==> src/rtl/fifo_wr_arbiter.sv <==
// Round-robin arbiter sharing one FIFO write port between NUM_REQ valid/ready producers.
// The owner keeps the port for up to MAX_BURST beats; every grant passes through IDLE.
module fifo_wr_arbiter #(
    parameter int NUM_REQ    = 4,
    parameter int DATA_WIDTH = 32,
    parameter int MAX_BURST  = 4,
    parameter int ID_WIDTH   = $clog2(NUM_REQ),
    parameter int CNT_WIDTH  = $clog2(MAX_BURST + 1)
) (
    input  logic                          clk,
    input  logic                          rst_n,
    input  logic [NUM_REQ-1:0]            req_valid,
    input  logic [NUM_REQ*DATA_WIDTH-1:0] req_data,
    output logic [NUM_REQ-1:0]            req_ready,
    input  logic                          fifo_full,
    output logic                          fifo_write_en,
    output logic [DATA_WIDTH-1:0]         fifo_write_data,
    output logic                          grant_active,
    output logic [ID_WIDTH-1:0]           grant_id,
    output logic [CNT_WIDTH-1:0]          beat_count
);

    // state | meaning
    // IDLE  | no owner; pick next requester round-robin (no transfer this cycle)
    // BURST | grant_id owns the FIFO write port until burst limit or valid drop
    typedef enum logic {
        IDLE  = 1'b0,
        BURST = 1'b1
    } state_t;

    localparam logic [ID_WIDTH:0]    NUM_REQ_W = (ID_WIDTH + 1)'(NUM_REQ);
    localparam logic [CNT_WIDTH-1:0] CNT_MAX   = CNT_WIDTH'(MAX_BURST);
    localparam logic [ID_WIDTH-1:0]  LAST_RST  = ID_WIDTH'(NUM_REQ - 1);

    state_t               state, state_next;
    logic [ID_WIDTH-1:0]  last_grant, last_grant_next;
    logic [ID_WIDTH-1:0]  grant_next;
    logic [CNT_WIDTH-1:0] beat_next;
    logic [CNT_WIDTH-1:0] beat_inc;
    logic [ID_WIDTH-1:0]  pick;
    logic [ID_WIDTH:0]    cand;
    logic                 owner_valid;
    logic                 xfer;

    // Walk candidates from farthest to nearest so the nearest valid one after last_grant wins.
    always_comb begin
        pick = '0;
        cand = '0;
        for (int i = NUM_REQ; i >= 1; i--) begin
            cand = {1'b0, last_grant} + (ID_WIDTH + 1)'(i);
            if (cand >= NUM_REQ_W) cand = cand - NUM_REQ_W;
            if (req_valid[cand[ID_WIDTH-1:0]]) pick = cand[ID_WIDTH-1:0];
        end
    end

    assign owner_valid   = req_valid[grant_id];
    assign grant_active  = (state == BURST);
    assign xfer          = grant_active && owner_valid && !fifo_full;
    assign fifo_write_en = xfer;
    assign beat_inc      = beat_count + CNT_WIDTH'(1);

    always_comb begin
        req_ready       = '0;
        fifo_write_data = '0;
        if (state == BURST) begin
            for (int i = 0; i < NUM_REQ; i++) begin
                if (grant_id == ID_WIDTH'(i)) begin
                    req_ready[i]    = !fifo_full;
                    fifo_write_data = req_data[i*DATA_WIDTH +: DATA_WIDTH];
                end
            end
        end
    end

    always_comb begin
        state_next      = state;
        grant_next      = grant_id;
        last_grant_next = last_grant;
        beat_next       = beat_count;
        case (state)
            IDLE: begin
                if (|req_valid) begin
                    grant_next = pick;
                    beat_next  = '0;
                    state_next = BURST;
                end
            end
            BURST: begin
                if (xfer) begin
                    beat_next = beat_inc;
                    if (beat_inc == CNT_MAX) begin
                        state_next      = IDLE;
                        last_grant_next = grant_id;
                    end
                end else if (!owner_valid) begin
                    // A dropped valid releases the port even while the FIFO is full.
                    state_next      = IDLE;
                    last_grant_next = grant_id;
                end
            end
            default: state_next = IDLE;
        endcase
    end

    always_ff @(posedge clk or negedge rst_n) begin
        if (!rst_n) begin
            state      <= IDLE;
            grant_id   <= '0;
            last_grant <= LAST_RST;
            beat_count <= '0;
        end else begin
            state      <= state_next;
            grant_id   <= grant_next;
            last_grant <= last_grant_next;
            beat_count <= beat_next;
        end
    end

endmodule

==> config.mk <==
export PLATFORM = ihp-sg13g2
export DESIGN_NAME = fifo_wr_arbiter
export DESIGN_NICKNAME = d
export VERILOG_FILES = /design/src/rtl/fifo_wr_arbiter.sv
export SDC_FILE = /design/constraint.sdc
export NUM_CORES = 1
export LEC_CHECK = 0
export ABC_AREA = 0
export BUFFER_PORTS_ARGS = -buffer_cell sg13g2_buf_2
export CAP_MARGIN = 30
export CORE_UTILIZATION = 37
export CTS_CLUSTER_DIAMETER = 30
export CTS_CLUSTER_SIZE = 6
export DETAILED_ROUTE_END_ITERATION = 7
export GPL_TIMING_DRIVEN = 0
export PLACE_DENSITY = 0.8
export SYNTH_ARGS = -nofsm -noshare
export SYNTH_HDL_FRONTEND = slang
export SYNTH_SLANG_ARGS = --single-unit
==> constraint.sdc <==
create_clock -name clk -period 1.56 [get_ports clk]
set_clock_uncertainty 0.1 [all_clocks]
set_input_delay 0.234 -clock clk [delete_from_list [all_inputs] [get_ports clk]]
set_output_delay 0.234 -clock clk [all_outputs]
set_load 0.02 [all_outputs]
==> results of run 1 <==
-- logic make-up (layout without fill, tap and decap cells) --
| kind of cell | after synthesis | after routing | synth area share (%) |
|---|---|---|---|
| simple gates | 62 | 62 | 22.3 |
| flops | 8 | 8 | 14.8 |
| compound gates | 13 | 13 | 5.29 |
| mux | 37 | 37 | 49.7 |
| buf+inv | 20 | 212 | 7.84 |
-- power by group --
part | internal (mW) | total, mW | switching [mW]
clock | 0.0701 | 0.112 | 0.0413
combinational | 1.64 | 2.81 | 1.17
sequential | 0.413 | 0.483 | 0.0695
total | 2.12 | 3.41 | 1.28
-- state kept, by name, indices dropped and copies added (netlist names) --
signal	cells
grant_active	1
grant_id	2
beat_count	3
last_grant	2
-- cells in the final DEF, fill, tap and decap left out, drive strengths merged --
cell,synthesis,layout
nand2,2,2
a21o,3,3
or2,1,1
and3,1,1
a21oi,2,2
and2,33,33
inv,8,8
a221oi,1,1
nand2b,2,2
nand3,1,1
a22oi,3,3
nor4,2,2
nor2,5,5
or4,1,1
dfrbpq,8,8
mux4,32,32
nor2b,2,2
nand3b,2,2
buf,12,204
mux2,5,5
nor3,9,9
and4,1,1
o21ai,4,4
-- critical path, stage by stage, from the launching register on --
cell      delay (ns)
dfrbpq_2        0.21
buf_16          0.08
buf_4           0.12
buf_2           0.11
buf_4           0.13
inv_1           0.09
nor3_1          0.12
buf_2           0.13
-- timing repair --
action,4_1_cts,5_1_grt
endpoints found under the hold margin,0,0
setup endpoints to repair,35,31
setup buffers,0,0
pin swaps,0,0
gates resized for setup,23,8
-- layout make-up --
class / instances / area [um2]
plain buffers: 12 / 196
flip-flops and latches: 8 / 396
multi-input cells: 112 / 2040
fillers: 355 / 2160
inverters: 8 / 43.5
repair buffers: 189 / 1790
clock buffers: 3 / 43.5
-- metal layers --
metal	GRT usage, %	vias up	share of wire (%)
Metal1	-	966	-
Metal4	0	0	0.44
Metal3	14.7	14	44
Metal2	24.1	760	56
Metal5	0	-	0
-- path summary, 6_finish.rpt --
check | start | end | slack (ns)
worst max register to register | grant_id[0]$_DFFE_PN0P_ | beat_count[0]$_DFFE_PN0P_ | 0.35
min in group clk | beat_count[1]$_DFFE_PN0P_ | beat_count[1]$_DFFE_PN0P_ | 0.24
max in group asynchronous | rst_n | last_grant[0]$_DFFE_PN1P_ | 1.12
worst max-delay path | grant_id[0]$_DFFE_PN0P_ | req_ready[1] | 0.07
worst min-delay path | rst_n | beat_count[1]$_DFFE_PN0P_ | 0.22
worst min register to register | beat_count[1]$_DFFE_PN0P_ | beat_count[1]$_DFFE_PN0P_ | 0.24
==> metrics, run 1 <==
htree depth=1; Hold Crit Class=input port to async pin; setup ws final=0.0729 ns; GRT Util Overall=9.42%; CTS tree=done; cts-stage hold buffer count=0; most frequent cells after synthesis=33 x and2_1, 32 x mux4_1, 8 x dfrbpq_1, 8 x inv_1, 8 x nor3_1; setup slack after placement=-0.281 ns; Buffers on Ports=177; utilization after layout=67.7%; CTS Buffer Depth=2; # clock sinks=8; leak pwr=172 nW; flops & latches, synth=8; placed cell count=329; violation count after the first detailed-route iteration=99; first-pass GRT wire length=14,800 um; kind of critical path=flip-flop to output port; GR Overflow Total=0; die area=0.0143 mm2; number of global-route vias before repair=1,943; Final setup viols=0; Ant. Diodes=0; most frequent cell after synthesis=and2_1; final hold viol count=0; fin area=0.00451 mm2; core area=0.00667 mm2; Post-Syn Instances=140; max frequency=0.672 GHz; Post-Syn Area=0.00264 mm2; CP startpoint kind=flip-flop; Site Rows=21; synthesized area per cell=18.9 um2; DR vias=1,740; Worst setup EP type=output port; Max Slew Vio Count=0; Least-Margin Pin Slew=0.141 ns; largest net degree at the start of global routing=9; syn_nets=275; Synth Flop Type=dfrbpq_1; crit-path max FO=8; Placed Instance Area=0.00433 mm2; RSZ-0062 raised after global routing=false; Unique masters post-synth=29; IO Count=178; Clock Root Buffer=buf_4; DRC=0; Synth top area share=46.2%; maxcap violations=0; Worst-Skew Late Latency=0.16 ns; P per Cell Area=755 mW/mm2; worst hold slack=0.223 ns; share of cells above drive strength 1=62.0%; worst-case reg-to-reg path depth=6; Setup TNS=0 ns; dpl hpwl=9310 um; worst IR drop on VDD=6.16 mV; Arr. time, crit path=1.15 ns; post-DR vias/cell=5.24; non-filler cells, final=332; routed len/inst=31.0 um; Power Total=3.41 mW; Final Net Count=469; WL Metal3=4480 um; die width=119 um; Layout area overhead=70.9%; fin crit share=95.3%; DRT Pass-1 Iters=4; Starting Density=39.6%; Tap Cells=0; Synth area leader=mux4_1; max-fanout violation count=0; status=finished, final reports clean; WL final=10,300 um; Max-Slew Margin vs Limit=94.4%; yosys warns=1; WL Metal4=45 um; clock slew at reported path FFs=0.03 ns; post-synthesis sequential area ratio=14.8%; Final Critical Period=1.49 ns; Critical Path RT=1.23 ns; WL Metal2=5770 um; DRT antenna net count=0; Synth area leaders=mux4_1 46%, dfrbpq_1 15%, and2_1 11%; cts bufs inserted=3; GPL Wtd Cong=0.642; antenna violations before repair=0; DIE HEIGHT=119 um
Power figures use the tool's default switching activity.
==> run 2, diff against run 1 <==
Clock period 1.56 ns to 1.85 ns, I/O delays scaled along.
==> metrics, run 2 (synthesis gave the netlist of run 1 again) <==
status=finished, final reports clean; die area=0.0143 mm2; placed cell count=329; Ant. Diodes=0; RSZ-0062 raised after global routing=false; largest register by flop count=beat_count; largest net degree at the start of global routing=9; DRT Pass-1 Iters=4; CP startpoint kind=flip-flop; Max-Slew Margin vs Limit=93.8%; kind of critical path=flip-flop to output port; max reg flops=3; most common cell after layout, fill and taps aside=buf_2; DIE HEIGHT=119 um; Worst-Skew Late Latency=0.16 ns; CTS Buffer Depth=2; Gate power share=82.0%; P_int=1.69 mW; Crit path largest cell delay=0.25 ns; setup slack after placement=-0.0342 ns; GR Overflow Total=0; GRT Util Overall=9.35%; Final Critical Period=1.72 ns; Clock power frac=3.4%; Clock Root Buffer=buf_4; fin crit share=92.8%; Critical Path RT=1.47 ns; post-DR vias/cell=5.24; routed len/inst=30.8 um; Worst setup EP type=output port; cts bufs inserted=3; Crit-path slowest cell=mux4_1; htree depth=1; GPL Wtd Cong=0.642; max-fanout violation count=0; Sequential cell area=392 um2; fin area=0.00441 mm2; setup ws final=0.133 ns; worst IR drop on VDD=5.22 mV; core area=0.00667 mm2; antenna violations before repair=0; Hold Crit Class=flip-flop to flip-flop; worst hold slack=0.241 ns; switching share of power=38.6%; utilization after layout=66.1%; Least-Margin Pin Slew=0.156 ns; Power Total=2.75 mW; violation count after the first detailed-route iteration=110; crit-path max FO=8; dpl hpwl=9310 um; postcts setup bufs=0; non-filler cells, final=332; # clock sinks=8; Fill cells=368; area of the multi-input gates=0.00204 mm2; Layout area overhead=66.9%; Max Slew Vio Count=0; first-pass GRT wire length=14,700 um; IO Count=178; DRT antenna net count=0; top flop regs=beat_count (3), grant_id (2), last_grant (2); commonest non-fill, non-tap cells in the layout=182 x buf_2, 33 x and2_1, 32 x mux4_1; DRC=0; CTS tree=done; Buffers on Ports=177; max frequency=0.583 GHz; Final setup viols=0; Final Net Count=469; final hold viol count=0; share of cells above drive strength 1=59.6%; Starting Density=39.6%; leak pwr=174 nW; maxcap violations=0; register share of total power=14.6%; DR vias=1,740; net switching power of the design=1.06 mW; Site Rows=21; CP Cell Sequence=buf_8, buf_2, buf_4, buf_4, mux4_1, and2_1, buf_2; clock slew at reported path FFs=0.03 ns; Setup TNS=0 ns; WL final=10,200 um; Placed Instance Area=0.00433 mm2; Tap Cells=0; number of global-route vias before repair=1,943; die width=119 um; Arr. time, crit path=1.34 ns; P per Cell Area=625 mW/mm2
==> run 2: changes by cell type in the layout (fill, tap and decap cells not counted) <==
cell      change
buf_1         +6
dfrbpq_2      -2
buf_4         +2
buf_2         -1
dfrbpq_1      +2
buf_8         -7
==> run 2: critical path: cells and delay by family (launching register included) <==
family	cells	cell delay (ns)
muxes	1	0.25
DFF	1	0.20
buffers and inverters	5	0.65
and+or+nand+nor	1	0.08
==> run 2: layer usage <==
layer | share of wire [%] | routed length (um) | track usage [%]
Metal5 | 0 | 0 | 0
Metal4 | 0.71 | 73 | 0
Metal3 | 44 | 4500 | 14.8
Metal2 | 55 | 5660 | 23.6
==> run 2: what timing repair did <==
item,CTS,global route
hold buffers,0,0
setup endpoints to repair,24,21
resized for setup,7,4
==> run 2: path summary, 6_finish.rpt <==
check                           cells past startpoint  slack (ns)                         to                       from
worst max-delay path                                7        0.13        fifo_write_data[19]    grant_id[1]$_DFFE_PN0P_
worst min-delay path                                2        0.24  beat_count[1]$_DFFE_PN0P_  beat_count[1]$_DFFE_PN0P_
worst max register to register                      6        0.56  beat_count[0]$_DFFE_PN0P_    grant_id[0]$_DFFE_PN0P_
worst min register to register                      2        0.24  beat_count[1]$_DFFE_PN0P_  beat_count[1]$_DFFE_PN0P_
max in group asynchronous                           1        1.36    grant_id[0]$_DFFE_PN0P_                      rst_n
min in group asynchronous                           1        0.27  beat_count[1]$_DFFE_PN0P_                      rst_n
==> run 2: layout make-up <==
| type | instances | area share (%) |
|---|---|---|
| buffer | 12 | 3.71 |
| clock buffer | 3 | 0.988 |
| inverter | 8 | 0.988 |
| multi-input combinational | 112 | 46.3 |
| sequential | 8 | 8.89 |
| timing repair buffer | 189 | 39.1 |
==> run 2: power by group through the flow <==
stage / clock network [mW] / logic [mW] / registers (mW)
after floorplan: 0 / 1.56 / 0.422
after global placement: 0 / 2.17 / 0.401
after detailed placement: 0 / 2.25 / 0.403
after CTS: 0.0963 / 2.26 / 0.403
after global routing: 0.103 / 2.40 / 0.416
final: 0.0944 / 2.26 / 0.402
==> run 3, diff against run 2 <==
Settings changed: CORE_UTILIZATION 37 to 42, PLACE_DENSITY 0.8 to 0.89.
==> metrics, run 3 (synthesis gave the netlist of run 1 again) <==
Power Total=2.76 mW; core area=0.00595 mm2; # clock sinks=8; number of global-route vias before repair=1,998; Site Rows=20; CTS tree=done; post-DR vias/cell=5.58; placed cell count=329; GRT Util Overall=10.7%; worst-case reg-to-reg path depth=6; max reg flops=3; DRT Pass-1 Iters=4; r2r setup slk=0.49 ns; Final setup viols=0; Starting Density=44.4%; fin area=0.00440 mm2; Critical Path RT=1.47 ns; violation count after the first detailed-route iteration=106; cts bufs inserted=3; DRT antenna net count=0; Max Slew Vio Count=0; fin crit share=95.1%; max frequency=0.568 GHz; non-filler cells, final=332; Ant. Diodes=0; leak pwr=134 nW; max-fanout violation count=0; commonest non-fill, non-tap cells in the layout=182 x buf_2, 33 x and2_1, 32 x mux4_1; die area=0.0131 mm2; Max-Slew Margin vs Limit=91.7%; Final Net Count=469; routed len/inst=32.3 um; P per Cell Area=628 mW/mm2; Final Critical Period=1.76 ns; die width=114 um; first-pass GRT wire length=15,100 um; clock slew at reported path FFs=0.03 ns; Layout area overhead=66.7%; GPL Wtd Cong=0.635; WL final=10,700 um; DRC=0; top flop regs=beat_count (3), grant_id (2), last_grant (2); CP startpoint kind=flip-flop; htree depth=1; setup slack after placement=-0.0602 ns; postcts setup bufs=0; IO Count=178; Buffers on Ports=177; dpl hpwl=9760 um; worst IR drop on VDD=6.01 mV; setup ws final=0.0898 ns; maxcap violations=0; most common cell after layout, fill and taps aside=buf_2; reg-to-reg endpoint=beat_count[0]$_DFFE_PN0P_; share of cells above drive strength 1=59.3%; Worst-Skew Late Latency=0.16 ns; DR vias=1,852; worst r2r src=grant_id[0]$_DFFE_PN0P_; cts-stage hold buffer count=0; Tap Cells=0; largest net degree at the start of global routing=9; crit-path max FO=8; kind of critical path=flip-flop to output port; Worst setup EP type=output port; CTS Buffer Depth=2; utilization after layout=73.9%; Clock Root Buffer=buf_4; Arr. time, crit path=1.38 ns; GR Overflow Total=0; crit path from=grant_id[1]$_DFFE_PN0P_; status=finished, final reports clean; final hold viol count=0; Least-Margin Pin Slew=0.208 ns; Placed Instance Area=0.00433 mm2; RSZ-0062 raised after global routing=false; DIE HEIGHT=114 um; CP endpoint=fifo_write_data[29]; antenna violations before repair=0; largest register by flop count=beat_count; Hold Crit Class=flip-flop to flip-flop
run 3: changes by cell type in the layout (fill, tap and decap cells not counted):
cell | previous run | this run
buf_4 | 9 | 8
buf_1 | 11 | 12
run 3: critical path: stages (launching register included):
cell,delay (ns)
dfrbpq_1,0.20
buf_8,0.09
buf_2,0.15
buf_4,0.15
buf_2,0.19
mux4_1,0.27
and2_1,0.08
buf_2,0.10
run 3: power breakdown:
part | switching (mW) | internal, mW
logic | 0.987 | 1.28
clock network | 0.0334 | 0.0591
registers | 0.0564 | 0.344
total | 1.08 | 1.68
run 3: final cells by class:
type / instances / area, um2
repair buffers: 189 / 1720
clock buffers: 3 / 43.5
inverters: 8 / 43.5
fillers: 291 / 1550
flip-flops and latches: 8 / 392
multi-input cells: 112 / 2040
plain buffers: 12 / 163
run 3: metal layers:
| metal | GRT usage [%] | wire (um) |
|---|---|---|
| Metal5 | 0 | 0 |
| Metal4 | 0.185 | 313 |
| Metal3 | 16.2 | 4470 |
| Metal2 | 27.8 | 5950 |
run 3: repair_timing:
| item | 4_1_cts | 5_1_grt |
|---|---|---|
| pin swaps | 0 | 0 |
| endpoints found under the setup margin | 23 | 19 |
| gates resized for setup | 5 | 4 |
run 3: worst min-delay path by stage:
| stage | start | to | slack [ns] | cells past startpoint |
|---|---|---|---|---|
| 2_1_floorplan | last_grant[0]$_DFFE_PN1P_ | last_grant[0]$_DFFE_PN1P_ | 0.23 | 1 |
| 3_3_place_gp | beat_count[1]$_DFFE_PN0P_ | beat_count[1]$_DFFE_PN0P_ | 0.22 | 2 |
| 3_5_place_dp | beat_count[1]$_DFFE_PN0P_ | beat_count[1]$_DFFE_PN0P_ | 0.23 | 2 |
| 4_1_cts | beat_count[1]$_DFFE_PN0P_ | beat_count[1]$_DFFE_PN0P_ | 0.24 | 2 |
| 5_1_grt | beat_count[1]$_DFFE_PN0P_ | beat_count[1]$_DFFE_PN0P_ | 0.26 | 2 |
| 6_report | beat_count[1]$_DFFE_PN0P_ | beat_count[1]$_DFFE_PN0P_ | 0.24 | 2 |
run 3: per-stage QoR:
step / setup TNS [ns] / hold slack [ns]
after detailed placement: -0.549 / 0.232
after CTS: 0 / 0.240
final: 0 / 0.240
after global placement: 0 / 0.223
after floorplan: 0 / 0.229
after global routing: 0 / 0.261
